===== src/rtl/bombe_result_queue.sv =====
`default_nettype none
// ============================================================================
// Module      : bombe_result_queue
// Description : First-word-fall-through queue that buffers rotor "hits" from
//               the Bombe search stage and hands them to a consumer.
//               Each entry is {rotor_select, rotor_initial} (24 bits).
//               A hit arriving when the queue is full, with no pop in that
//               cycle, is dropped and recorded in a sticky overflow flag. A
//               saturating counter tallies every accepted hit, whether it is
//               stored or dropped. After search_done_in the queue stops
//               accepting hits and flushes. drained_out rises once every
//               stored hit has been delivered.
// Ports       :
//   clk_in             - single clock, rising edge
//   rst_in             - synchronous active-high reset
//   rotor_select_in    - three 3-bit rotor numbers of a hit
//   rotor_initial_in   - three 5-bit rotor start positions of a hit
//   rotor_valid_in     - one-cycle hit qualifier, no backpressure
//   search_done_in     - search finished (level or pulse)
//   result_select_out  - rotor numbers of the head entry
//   result_initial_out - start positions of the head entry
//   result_valid_out   - head entry present
//   result_ready_in    - consumer accepts the head entry
//   hit_count_out      - saturating total of hits seen
//   overflow_out       - sticky, at least one hit dropped
//   drained_out        - search done and queue fully delivered
// Revision    : 1.0 - initial release
// ============================================================================
module bombe_result_queue #(
    parameter int DEPTH = 16
) (
    input  logic        clk_in,
    input  logic        rst_in,
    input  logic [8:0]  rotor_select_in,
    input  logic [14:0] rotor_initial_in,
    input  logic        rotor_valid_in,
    input  logic        search_done_in,
    output logic [8:0]  result_select_out,
    output logic [14:0] result_initial_out,
    output logic        result_valid_out,
    input  logic        result_ready_in,
    output logic [15:0] hit_count_out,
    output logic        overflow_out,
    output logic        drained_out
);

    localparam int             c_AW   = $clog2(DEPTH);
    localparam logic [c_AW:0]  c_FULL = DEPTH[c_AW:0];

    typedef enum logic [1:0] {
        S_COLLECT = 2'd0,
        S_FLUSH   = 2'd1,
        S_DONE    = 2'd2
    } state_t;

    state_t          r_state;
    state_t          w_state_next;

    logic [23:0]     r_mem [DEPTH];
    logic [c_AW-1:0] r_wr_ptr;
    logic [c_AW-1:0] r_rd_ptr;
    logic [c_AW:0]   r_count;
    logic [c_AW:0]   w_count_next;
    logic [15:0]     r_hit_count;
    logic            r_overflow;

    logic            w_push;
    logic            w_pop;
    logic            w_write;
    logic            w_drop;

    // Hits are only accepted while collecting.
    assign w_push  = rotor_valid_in && (r_state == S_COLLECT);
    assign w_pop   = (r_count != '0) && result_ready_in;
    // A simultaneous pop frees a slot, so a full queue can still take a hit.
    assign w_write = w_push && ((r_count != c_FULL) || w_pop);
    assign w_drop  = w_push && (r_count == c_FULL) && !w_pop;

    always_comb begin
        w_count_next = r_count;
        if (w_write && !w_pop) begin
            w_count_next = r_count + 1'b1;
        end else if (!w_write && w_pop) begin
            w_count_next = r_count - 1'b1;
        end
    end

    // Next-state logic. The FLUSH exit uses the post-pop count so the final
    // pop and the move to DONE land on the same edge.
    always_comb begin
        w_state_next = r_state;
        case (r_state)
            S_COLLECT: if (search_done_in)        w_state_next = S_FLUSH;
            S_FLUSH:   if (w_count_next == '0)    w_state_next = S_DONE;
            S_DONE:                               w_state_next = S_DONE;
            default:                              w_state_next = S_COLLECT;
        endcase
    end

    always_ff @(posedge clk_in) begin
        if (rst_in) begin
            r_state     <= S_COLLECT;
            r_wr_ptr    <= '0;
            r_rd_ptr    <= '0;
            r_count     <= '0;
            r_hit_count <= '0;
            r_overflow  <= 1'b0;
        end else begin
            r_state <= w_state_next;
            r_count <= w_count_next;
            if (w_write) begin
                r_wr_ptr <= r_wr_ptr + 1'b1;
            end
            if (w_pop) begin
                r_rd_ptr <= r_rd_ptr + 1'b1;
            end
            if (w_push && (r_hit_count != 16'hFFFF)) begin
                r_hit_count <= r_hit_count + 16'd1;
            end
            if (w_drop) begin
                r_overflow <= 1'b1;
            end
        end
    end

    // Storage has no reset; pointers and count define what is valid.
    always_ff @(posedge clk_in) begin
        if (w_write && !rst_in) begin
            r_mem[r_wr_ptr] <= {rotor_select_in, rotor_initial_in};
        end
    end

    assign result_valid_out   = (r_count != '0);
    assign result_select_out  = r_mem[r_rd_ptr][23:15];
    assign result_initial_out = r_mem[r_rd_ptr][14:0];
    assign hit_count_out      = r_hit_count;
    assign overflow_out       = r_overflow;
    assign drained_out        = (r_state == S_DONE);

endmodule
`default_nettype wire


===== config.mk =====
export PLATFORM = asap7
export DESIGN_NAME = bombe_result_queue
export DESIGN_NICKNAME = d
export VERILOG_FILES = /design/src/rtl/bombe_result_queue.sv
export SDC_FILE = /design/constraint.sdc
export NUM_CORES = 1
export LEC_CHECK = 0
export BUFFER_PORTS_ARGS = -buffer_cell BUFx2_ASAP7_75t_R
export CORE_MARGIN = 1
export CORE_UTILIZATION = 60
export CORNER = BC
export DETAILED_ROUTE_END_ITERATION = 8
export GPL_TIMING_DRIVEN = 0
export PLACE_DENSITY = 0.85
export SYNTH_ARGS = -nofsm -noshare
export SYNTH_HDL_FRONTEND = slang
export SYNTH_SLANG_ARGS = --single-unit

===== constraint.sdc =====
# times in ps, capacitances in fF
create_clock -name clk_in -period 409 [get_ports clk_in]
set_input_delay 81.8 -clock clk_in [delete_from_list [all_inputs] [get_ports clk_in]]
set_output_delay 81.8 -clock clk_in [all_outputs]
set_load 2 [all_outputs]

* Word level (Yosys, flattened, before mapping) *
Memories as Yosys holds them, arrays and structs flattened. A register that Yosys moved wholly into a read port is not among the register bits.
Index checks and enable logic that the tools add are counted.

word-level totals
  output and inout port bits = 43
  RAM bits = 384
  bits in registers = 32
  memories = 1
  logic and storage cells = 45
  input bits = 29

memory list
  memory  words  width  read ports  clocked after Yosys merged registers in  write ports  line  source
  r_mem   16     24     1           1                                        1            59    logic [23:0] r_mem [DEPTH];

cells by class
  $add $sub $neg = 5
  reductions and logical operators = 17
  muxes and demuxes = 9
  equality and inequality tests = 7

operators with widths
  operator                                                               count
  16-bit by 1-bit adder with 16-bit output, second input constant        1
  16-bit inequality test, second input constant                          1
  5-bit two-way mux                                                      2
  1-bit logical AND                                                      9
  4-bit by 1-bit adder with 4-bit output, second input constant          2
  4-bit two-way mux                                                      2
  2-bit one-hot mux with 3 select lines                                  1
  5-bit by 1-bit adder with 5-bit output, second input constant          1
  5-bit equality test, second input constant                             1
  5-bit logical NOT                                                      1
  5-bit inequality test, second input constant                           1
  5-bit nonzero test                                                     1
  5-bit by 1-bit subtractor with 5-bit output, second input constant     1
  2-bit two-way mux                                                      2
  2-bit inequality test, second input constant                           2
  1-bit logical NOT                                                      3
  2-bit by 1-bit equality test with 1-bit output, second input constant  1
  2-bit equality test, second input constant                             1
  2-bit logical NOT                                                      1
  1-bit two-way mux                                                      2
  2-bit AND reduction                                                    1
  1-bit logical OR                                                       1

* Logic depth before layout (Yosys ltp) *
Gate-level depths: netlist of run 1.

  depth in word-level cells = 11
  depth in mapped cells = 8
  gate-level depth less buffers = 5

* Least setup slack after synthesis of run 1 *
OpenSTA, ideal clock, no wires.

  kind = reg2out
  start point = register with a tool-made name
  end point = output result_initial_out[13]
  path buffers = 3
  data required time = 327.2 ps
  cell stages (with the launch flop) = 9
  arrival time = 188.6 ps
  slack = 138.6 ps
  cell sequence = DFFHQNx1 -> BUFx2 -> INVx1 -> BUFx2 -> BUFx2 -> OA211x2 -> OA21x2 -> AO21x1 -> AO21x1

RTL lines
  element           line  source
  end: declaration  39    output logic [14:0] result_initial_out,

==> summary.md, run 1 <==
| Metric | Value |
|---|---|
| Final setup margin | `8.67 ps` |
| Min-delay worst type | `primary input to flip-flop` |
| Core ar. | `491 um2` |
| H-tree depth reported by CTS | `1` |
| Drc violations | `0` |
| Syn Std Cell Area | `296 um2` |
| Max Cap Viol | `0` |
| Die height | `24.2 um` |
| Maximum vdd drop | `7.48 mV` |
| Top-level I/O count | `72` |
| Worst R2R End | `r_mem[13][10]` |
| HPWL after detailed placement | `5000 um` |
| Sequential share of power | `40.1%` |
| Clock Power Share | `21.0%` |
| DP Cell Count | `2,527` |
| Core Util, Final | `64.1%` |
| Routed WL | `6620 um` |
| Reg2Reg Depth | `8` |
| Die footprint | `587 um2` |
| Setup Buffers After CTS | `0` |
| Crit start category | `flip-flop` |
| Mapped Avg Cell Area | `0.129 um2` |
| N_diodes | `0` |
| Routability congestion estimate | `0.665` |
| Tcrit/Tclk final | `97.9%` |
| Clock root buffer master | `BUFx8` |
| Net Switching | `1.71 mW` |
| CTS hold repair buffers | `0` |
| Setup-failing EPs final | `0` |
| Synth warnings | `1` |
| Most frequent cells in the layout | `420 x DFFHQNx1, 298 x NOR2x1, 272 x NAND2x1, 204 x AO21x1, 200 x INVx1` |
| RSZ-0062 raised after global routing | `no` |
| Sw frac | `32.5%` |
| CTS clk-pin slew, worst paths | `13 ps` |
| Share of cells above drive strength 1 | `34.9%` |
| CTS sink cnt | `420` |
| PortBufs | `69` |
| Commonest non-fill, non-tap cell in the layout | `DFFHQNx1` |
| Internal power | `3.55 mW` |
| CP Max Fanout | `10` |
| Layout Cells excl Fill | `2,565` |
| Static leakage | `230 nW` |
| Status | `completed` |
| Global route total overflow | `0` |
| CTS buffer count | `22` |
| Avg WL per Cell | `2.58 um` |
| F_max | `2.50 GHz` |
| Post-Route Skew | `9.16 ps` |
| Pin count of the biggest net entering global routing | `27` |
| Nets | `2,416` |
| Max-slew headroom | `82.3%` |
| TNS Setup | `0 ps` |
| Syn Nets | `2,323` |
| Antenna viol nets, final | `0` |
| CP required | `327 ps` |
| Starting Density | `60.3%` |
| Power share of the combinational group | `38.9%` |
| Pwr/cell area | `16,700 nW/um2` |
| Mapped Cells | `2,294` |
| Final-report hold violation count | `0` |
| DP Worst Slack | `82.7 ps` |
| CTS Buffer Depth | `3` |
| Row count | `82` |
| Die width | `24.2 um` |
| CP endpoint kind | `output pin` |
| Fillers | `2,407` |
| Number of global-route vias before repair | `18,500` |
| Post-layout minimum cycle time | `400 ps` |
| Via density | `7.98` |
| GRT Overall Usage | `13.4%` |
| Seq cells post-synth | `420` |
| Pins over their slew limit | `0` |
| Placed Area | `306 um2` |
| Design area | `315 um2` |
| Seq/Total Area, Yosys | `41.3%` |
| 1st-iter DRT viols | `495` |
| Pre-Repair DR Iteration Count | `4` |
| P&R area growth vs syn | `6.25%` |
| Crit path DAT | `319 ps` |
| Least-Margin Pin Slew | `56.6 ps` |
| Type of the worst setup path | `flip-flop to output pin` |
| CTS tree | `built` |
| Slack of the worst reg-to-reg path | `170 ps` |
| Yosys cell types | `34` |
| First-pass GRT wire length | `9990 um` |
| CP endpoint | `result_initial_out[14]` |
| R2R Path Start | `r_count[1]` |
| Worst-Skew Late Latency | `74 ps` |
| Via count | `20,500` |
==> synth_stat cells, drive strengths merged <==
cell    number  share of area (%)
XNOR2        8               0.43
XOR2         2               0.11
NAND2      272                8.0
AND4         9               0.35
NAND3        2               0.11
AND3        45                1.3
NOR3         1              0.054
NOR2       298                8.8
AOI211       3               0.18
AOI22        1              0.049
OAI21       34                1.3
AND5         5               0.20
AO21       369                 12
OA31         2               0.15
AO32         2              0.079
DFFHQN     420                 41
OR3         61                1.8
AND2        14               0.41
OR5          7               0.30
INV        201                3.0
OR4          8               0.28
AOI21        5               0.20
OA211      172                6.8
BUF        195                7.7
OA21       127                4.4
OR2         31               0.92
==> stage by stage <==
stage / hold slack [ps] / power, mW
floorplan: 37.0 / 3.81
global placement: 38.0 / 4.17
detailed placement: 39.4 / 4.19
CTS: 24.1 / 5.25
global route: 25.1 / 5.38
finish: 27.6 / 5.26
==> power by group through the flow <==
stage	registers, mW	logic (mW)	clock network, mW
global route	2.12	2.12	1.14
global placement	2.16	2.00	0
CTS	2.11	2.03	1.10
detailed placement	2.16	2.03	0
finish	2.11	2.05	1.11
floorplan	2.15	1.66	0
==> flip-flops by register name (all words and copies together) (netlist names), named ones only <==
| signal | flops |
|---|---|
| r_rd_ptr | 4 |
| hit_count_out | 16 |
| overflow_out | 1 |
| r_wr_ptr | 4 |
| r_state | 2 |
| r_mem | 384 |
| r_count | 5 |
==> critical path, stage by stage, from the launching register on <==
cell and delay, ps:
DFFHQNx1 36, BUFx2 25, BUFx2 30, BUFx2 37, NAND2x1 9, OA211x2 29, OR3x1 24, AND3x1 16
AO21x1 19, BUFx2 17
==> cells by family (layout without fill, tap and decap cells) <==
family / count (synthesis) / count (layout) / synth area share, %
buffers and inverters: 396 / 503 / 10.7
flip-flops: 420 / 420 / 41.3
AND/OR/NAND/NOR: 753 / 753 / 22.6
AO/OA/AOI/OAI: 715 / 715 / 24.8
XOR/XNOR: 10 / 10 / 0.541
==> cell type report <==
cell class | count | area [um2] | area share [%]
Buffer | 195 | 22.9 | 7.29
Clock buffer | 33 | 8.21 | 2.61
Clock inverter | 5 | 0.467 | 0.148
Inverter | 201 | 8.81 | 2.80
Multi-Input combinational cell | 1478 | 142 | 45.1
Sequential cell | 420 | 122 | 38.9
Tap cell | 164 | 4.78 | 1.52
Timing Repair Buffer | 69 | 5.03 | 1.60
==> worst min-delay path by stage <==
stage	from	to	slack (ps)	cells past startpoint
after floorplan	hit_count_out[15]	hit_count_out[14]	37	1
after global placement	hit_count_out[15]	hit_count_out[14]	38	1
after detailed placement	hit_count_out[15]	hit_count_out[14]	39	1
after CTS	rst_in	r_count[3]	24	2
after global routing	rst_in	r_count[3]	25	2
final	rst_in	r_count[3]	28	2
==> metal layers <==
layer  track usage [%]  wire [um]
M2                32.0       2400
M5                2.03        144
M7                   0          0
M3                28.2       3280
M6                   0          3
M4                2.61        796
==> timing repair <==
action	CTS	global route
resized for setup	0	3
endpoints found under the hold margin	0	0
setup endpoints to repair	0	13
No activity file was read; power rests on OpenSTA's default activity.
==> run 2, diff against run 1 <==
- BUFFER_PORTS_ARGS: -buffer_cell BUFx2_ASAP7_75t_R -> default
- DONT_BUFFER_PORTS: default -> 1
- PLACE_DENSITY: 0.85 -> 0.83
==> run 2 against run 1 <==
- register-to-register slack improved by 4 ps
- wire length shrank 1.3%
- sequential power barely moved
- core utilization down 0.82 points
- via count is 1.4% lower
- global-route usage decreased by 0.20 points
- clock power grew 8%
- final cell count decreased by 2.7%
- critical path depth down 1
- sequential cell count is the same
==> summary.md, run 2 (synthesis results as in run 1) <==
| Metric | Value |
|---|---|
| Maximum vdd drop | `6.83 mV (-8.7%)` |
| CP endpoint kind | `output pin` |
| Hold WS | `9.85 ps (-17.8 ps)` |
| Max-slew headroom | `81.8% (-0.56 points)` |
| Setup Buffers After CTS | `0 (unchanged)` |
| CP Max Fanout | `10 (unchanged)` |
| CTS Buffer Depth | `3 (unchanged)` |
| HP Start | `rotor_initial_in[10]` |
| 1st-iter DRT viols | `417 (-16%)` |
| GRT Overall Usage | `13.2% (-0.20 points)` |
| Global route total overflow | `0 (unchanged)` |
| Biggest register | `r_mem` |
| Status | `completed` |
| Reg2Reg Depth | `8 (unchanged)` |
| Clock root buffer master | `BUFx8` |
| Setup-failing EPs final | `0 (unchanged)` |
| Pre-Repair DR Iteration Count | `4 (unchanged)` |
| Via count | `20,200 (-1.4%)` |
| Drc violations | `0 (unchanged)` |
| HPWL after detailed placement | `4940 um (-1.2%)` |
| CTS buffer count | `22 (unchanged)` |
| P&R area growth vs syn | `4.90%` |
| FF+latch area | `122 um2 (unchanged)` |
| Row count | `82 (unchanged)` |
| H-tree depth reported by CTS | `1 (unchanged)` |
| TNS Setup | `0 ps (unchanged)` |
| Pwr/cell area | `16,800 nW/um2 (+0.79%)` |
| CP required | `327 ps (about the same)` |
| Tcrit/Tclk final | `96.0% (-1.9 points)` |
| Avg WL per Cell | `2.62 um (+1.4%)` |
| Worst-Skew Late Latency | `74 ps (about the same)` |
| R2R Path Start | `r_count[1]` |
| Post-layout minimum cycle time | `393 ps (-7.68 ps)` |
| Top-level I/O count | `72 (unchanged)` |
| Cts repair resizes | `0 (unchanged)` |
| Max Cap Viol | `0 (unchanged)` |
| Final-report hold violation count | `0 (unchanged)` |
| Post-Route Skew | `9.34 ps (+0.178 ps)` |
| Die width | `24.2 um (unchanged)` |
| Via density | `8.08 (+1.3%)` |
| Cells on Worst Hold Path | `1 (-1)` |
| Static leakage | `228 nW (-1.0%)` |
| Slack of the worst reg-to-reg path | `174 ps (+4 ps)` |
| Nets | `2,347 (-2.9%)` |
| First-pass GRT wire length | `9790 um (-2.0%)` |
| CTS clk-pin slew, worst paths | `16 ps (+3 ps)` |
| Worst R2R End | `r_mem[13][12]` |
| Min-delay worst type | `primary input to flip-flop` |
| Layout Cells excl Fill | `2,497 (-2.7%)` |
| Pins over their slew limit | `0 (unchanged)` |
| Starting Density | `60.3% (unchanged)` |
| Hold Path End | `r_mem[0][10]` |
| Least-Margin Pin Slew | `58.4 ps (+1.80 ps)` |
| Routed WL | `6530 um (-1.3%)` |
| Core ar. | `491 um2 (unchanged)` |
| Max FFs per register | `384 (unchanged)` |
| Crit path DAT | `311 ps (-8 ps)` |
| RSZ-0062 raised after global routing | `no` |
| Type of the worst setup path | `flip-flop to output pin` |
| Fillers | `2,429 (+0.91%)` |
| Commonest non-fill, non-tap cell in the layout | `DFFHQNx1` |
| N_diodes | `0 (unchanged)` |
| Pin count of the biggest net entering global routing | `26 (-3.7%)` |
| CTS hold repair buffers | `0 (unchanged)` |
| Number of global-route vias before repair | `17,900 (-3.0%)` |
| CTS sink cnt | `420 (unchanged)` |
| Footprint of the multi-input gates | `142 um2 (unchanged)` |
| Die height | `24.2 um (unchanged)` |
| DP Cell Count | `2,458 (-2.7%)` |
| Die footprint | `587 um2 (unchanged)` |
| F_max | `2.55 GHz (+2.0%)` |
| PortBufs | `0 (-100%)` |
| Antenna viol nets, final | `0 (unchanged)` |
| CTS tree | `built` |
| Crit start category | `flip-flop` |
| Routability congestion estimate | `0.637 (-4.2%)` |
| Most frequent cells in the layout | `420 x DFFHQNx1, 298 x NOR2x1, 272 x NAND2x1, 204 x AO21x1, 201 x INVx1` |
| Share of cells above drive strength 1 | `33.0% (-1.9 points)` |
## run 2: final cells by class
type,count,area share [%]
Multi-Input combinational cell,1478,45.7
Sequential cell,420,39.4
Buffer,195,7.37
Clock buffer,37,3.07
Inverter,201,2.83
Tap cell,164,1.54
Clock inverter,2,0.0563
## run 2: power breakdown
part | switching [mW] | internal [mW] | leakage [nW] | total, mW
clock network | 0.543 | 0.653 | 9.50 | 1.20
registers | 0.173 | 1.93 | 55.7 | 2.11
logic | 0.957 | 0.976 | 162 | 1.93
## run 2: how the worst max path moves through the flow
stage / start / endpoint / slack [ps]
after floorplan: flip-flop / result_initial_out[13] / 139
after global placement: flip-flop / result_initial_out[1] / 99
after detailed placement: flip-flop / result_initial_out[1] / 97
after CTS: flip-flop / result_initial_out[1] / 18
after global routing: flip-flop / result_select_out[3] / 9
final: flip-flop / result_select_out[6] / 16
## run 2: through the flow
step	setup WS (ps)	total power [mW]	cell area [um2]	utilization, %
after floorplan	139	3.81	296	-
after global placement	99.3	4.06	301	61.3
after global routing	8.72	5.35	311	63.2
after detailed placement	97.2	4.08	301	61.3
final	16.4	5.24	311	63.2
after CTS	17.7	5.23	311	63.2
## run 2: metal layers
layer / GRT usage, % / wire length (um) / part of all wire (%)
M6: 0 / 0 / 0
M3: 27.6 / 3220 / 49
M4: 3.22 / 806 / 12
M5: 1.89 / 142 / 2.2
M2: 31.3 / 2370 / 36
M7: 0 / 0 / 0
## run 2: critical path: stages (launching register included)
cell and delay (ps):
DFFHQNx1 36, BUFx2 24, BUFx2 30, BUFx2 34
NAND2x1 9, OA211x2 29, OR3x1 24, AND3x1 18
AO21x1 22
==> run 3, diff against run 2 <==
- CORE_MARGIN: 1 -> 2
- RECOVER_POWER: default -> 25
- SLEW_MARGIN: default -> 20
==> run 3 against run 2 <==
- count of clock-buffer cells in the layout decreased by 1
- first-iteration DRC count grew 25%
- critical path type unchanged
- sequential cell count did not move
- fmax down 0.98%
==> summary.md, run 3 (synthesis results as in run 1) <==
| Metric | Value |
|---|---|
| Status | `completed` |
| Crit path DAT | `315 ps (+4 ps)` |
| CTS buffer count | `22 (unchanged)` |
| Least-Margin Pin Slew | `64.1 ps (+5.69 ps)` |
| Cts repair resizes | `0 (unchanged)` |
| Routed WL | `6430 um (-1.6%)` |
| Sequential share of power | `40.8% (+0.5 points)` |
| Pre-Repair DR Iteration Count | `4 (unchanged)` |
| CP required | `327 ps (about the same)` |
| 1st-iter DRT viols | `521 (+25%)` |
| Hold Path End | `r_mem[1][9]` |
| Min-delay worst type | `primary input to flip-flop` |
| Global route total overflow | `0 (unchanged)` |
| Reg2Reg Depth | `7 (-1)` |
| Worst-Skew Late Latency | `73 ps (about the same)` |
| GRT Overall Usage | `10.7% (-2.5 points)` |
| Via density | `8.09 (+0.12%)` |
| P&R area growth vs syn | `3.53%` |
| First-pass GRT wire length | `9610 um (-1.8%)` |
| Cells on Worst Hold Path | `1 (unchanged)` |
| CP peak stage delay | `36 ps (about the same)` |
| Share of cells above drive strength 1 | `32.5% (-0.46 points)` |
| Internal power | `3.50 mW (-1.7%)` |
| Power share of the combinational group | `37.2% (+0.3 points)` |
| Static leakage | `219 nW (-3.7%)` |
| Core Util, Final | `63.4% (+0.10 points)` |
| PortBufs | `0 (unchanged)` |
| Drc violations | `0 (unchanged)` |
| Slack of the worst reg-to-reg path | `126 ps (-48 ps)` |
| H-tree depth reported by CTS | `1 (unchanged)` |
| Clock root buffer master | `BUFx8` |
| Max Cap Viol | `0 (unchanged)` |
| Maximum vdd drop | `6.15 mV (-10%)` |
| Avg WL per Cell | `2.58 um (-1.5%)` |
| Fillers | `2,433 (+0.16%)` |
| Clock Power Share | `22.0% (-0.8 points)` |
| Post-Route Skew | `9.01 ps (-0.329 ps)` |
| Pwr/cell area | `16,800 nW/um2 (about the same)` |
| DRT M2 WL | `2370 um (about the same)` |
| Final-report hold violation count | `0 (unchanged)` |
| Die width | `26.2 um (+8.3%)` |
| Biggest register | `r_mem` |
| RSZ-0062 raised after global routing | `no` |
| Pin count of the biggest net entering global routing | `25 (-3.8%)` |
| Pins over their slew limit | `0 (unchanged)` |
| Most frequent cells in the layout | `420 x DFFHQNx1, 298 x NOR2x1, 272 x NAND2x1, 205 x AO21x1, 201 x INVx1` |
| Placed Area | `301 um2 (about the same)` |
| Design area | `307 um2 (-1.3%)` |
| Post-layout minimum cycle time | `397 ps (+3.87 ps)` |
| CP endpoint kind | `output pin` |
| Crit start category | `flip-flop` |
| Commonest non-fill, non-tap cell in the layout | `DFFHQNx1` |
| Die footprint | `688 um2 (+17%)` |
| Die height | `26.2 um (+8.3%)` |
| Critical Path Slowest Stage Cell | `DFFHQNx1` |
| TNS Setup | `0 ps (unchanged)` |
| Antenna viol nets, final | `0 (unchanged)` |
| M3 routed WL | `3140 um (-2.3%)` |
| CTS sink cnt | `420 (unchanged)` |
| Row count | `81 (-1.2%)` |
| R2R Path Start | `r_count[3]` |
| HPWL after detailed placement | `4950 um (+0.33%)` |
| Setup Buffers After CTS | `0 (unchanged)` |
| Via count | `20,200 (unchanged)` |
| F_max | `2.52 GHz (-0.98%)` |
| Worst R2R End | `r_mem[15][18]` |
| Top-level I/O count | `72 (unchanged)` |
| CTS Buffer Depth | `3 (unchanged)` |
| CTS hold repair buffers | `0 (unchanged)` |
| Max-slew headroom | `80.0% (-1.8 points)` |
| Type of the worst setup path | `flip-flop to output pin` |
| Max FFs per register | `384 (unchanged)` |
| Total power | `5.17 mW (-1.3%)` |
| Core ar. | `484 um2 (-1.5%)` |
| Setup-failing EPs final | `0 (unchanged)` |
| Routability congestion estimate | `0.611 (-4.0%)` |
| CTS tree | `built` |
| N_diodes | `0 (unchanged)` |
| Tcrit/Tclk final | `96.9% (+0.95 points)` |
| Starting Density | `61.2% (+0.89 points)` |
| HP Start | `rotor_initial_in[9]` |
| CP Max Fanout | `10 (unchanged)` |
| Cells along the critical path | `BUFx2, INVx1, BUFx2, BUFx2, OA211x2, OA21x2, AO21x1, AO21x1` |
| CTS clk-pin slew, worst paths | `19 ps (+3 ps)` |
| M4 routed WL | `800 um (-0.74%)` |
| Nets | `2,347 (unchanged)` |
| Number of global-route vias before repair | `17,700 (-1.1%)` |
| Most frequent cell on the critical path | `BUFx2` |
| Sw frac | `32.2% (+0.28 points)` |
| Net Switching | `1.66 mW (-0.49%)` |
[run 3: cell types whose count changed in the layout (fill, tap and decap cells not counted), moves of 5 or more]
cell	previous run	this run
AND4x2	8	3
BUFx12f	39	24
AND4x1	1	6
BUFx2	118	137
[run 3: per-stage QoR]
step                      setup WS [ps]  std cells  hold WS [ps]
final                              12.5       2494          9.48
after detailed placement           89.9       2456          39.6
after global routing              0.430       2494          6.64
after CTS                          9.70       2494          7.66
after global placement             92.7       2456          38.0
after floorplan                     139       2294          37.0
[run 3: power groups by stage]
| stage | sequential (mW) | clock, mW | combinational (mW) |
|---|---|---|---|
| after CTS | 2.11 | 1.13 | 1.92 |
| after floorplan | 2.15 | 0 | 1.66 |
| after global routing | 2.12 | 1.17 | 1.99 |
| final | 2.11 | 1.13 | 1.92 |
| after global placement | 2.16 | 0 | 1.89 |
| after detailed placement | 2.17 | 0 | 1.91 |
[run 3: final cells by class]
| class | instances | area, um2 | share of cell area (%) |
|---|---|---|---|
| buffer | 195 | 19.8 | 6.46 |
| sequential | 420 | 122 | 39.9 |
| multi-input combinational | 1478 | 142 | 46.3 |
| tap | 162 | 4.72 | 1.54 |
| inverter | 201 | 8.79 | 2.87 |
| clock buffer | 36 | 8.84 | 2.88 |
| clock inverter | 2 | 0.146 | 0.0475 |
[run 3: worst max-delay path: cells and delay by family (launching register included)]
family          cells  cell delay [ps]
buf+inv             4              114
flops               1               36
compound gates      4               85
[run 3: worst max-delay path by stage]
stage,from,to,slack [ps],cells past startpoint
after floorplan,flip-flop,result_initial_out[13],139,8
after global placement,flip-flop,result_initial_out[13],93,8
after detailed placement,flip-flop,result_initial_out[13],90,8
after CTS,flip-flop,result_initial_out[13],10,8
after global routing,flip-flop,result_initial_out[14],0.4,8
final,flip-flop,result_initial_out[14],12,8
[run 3: metal layers]
metal  vias up  part of all wire (%)  global-route usage [%]
M7           -                     0                       0
M6           0                 0.016                       0
M5           2                   1.8                    1.35
M4          93                    12                    2.61
M3        1390                    49                    22.5
M2       11100                    37                    25.4
M1        7622                     -                       -
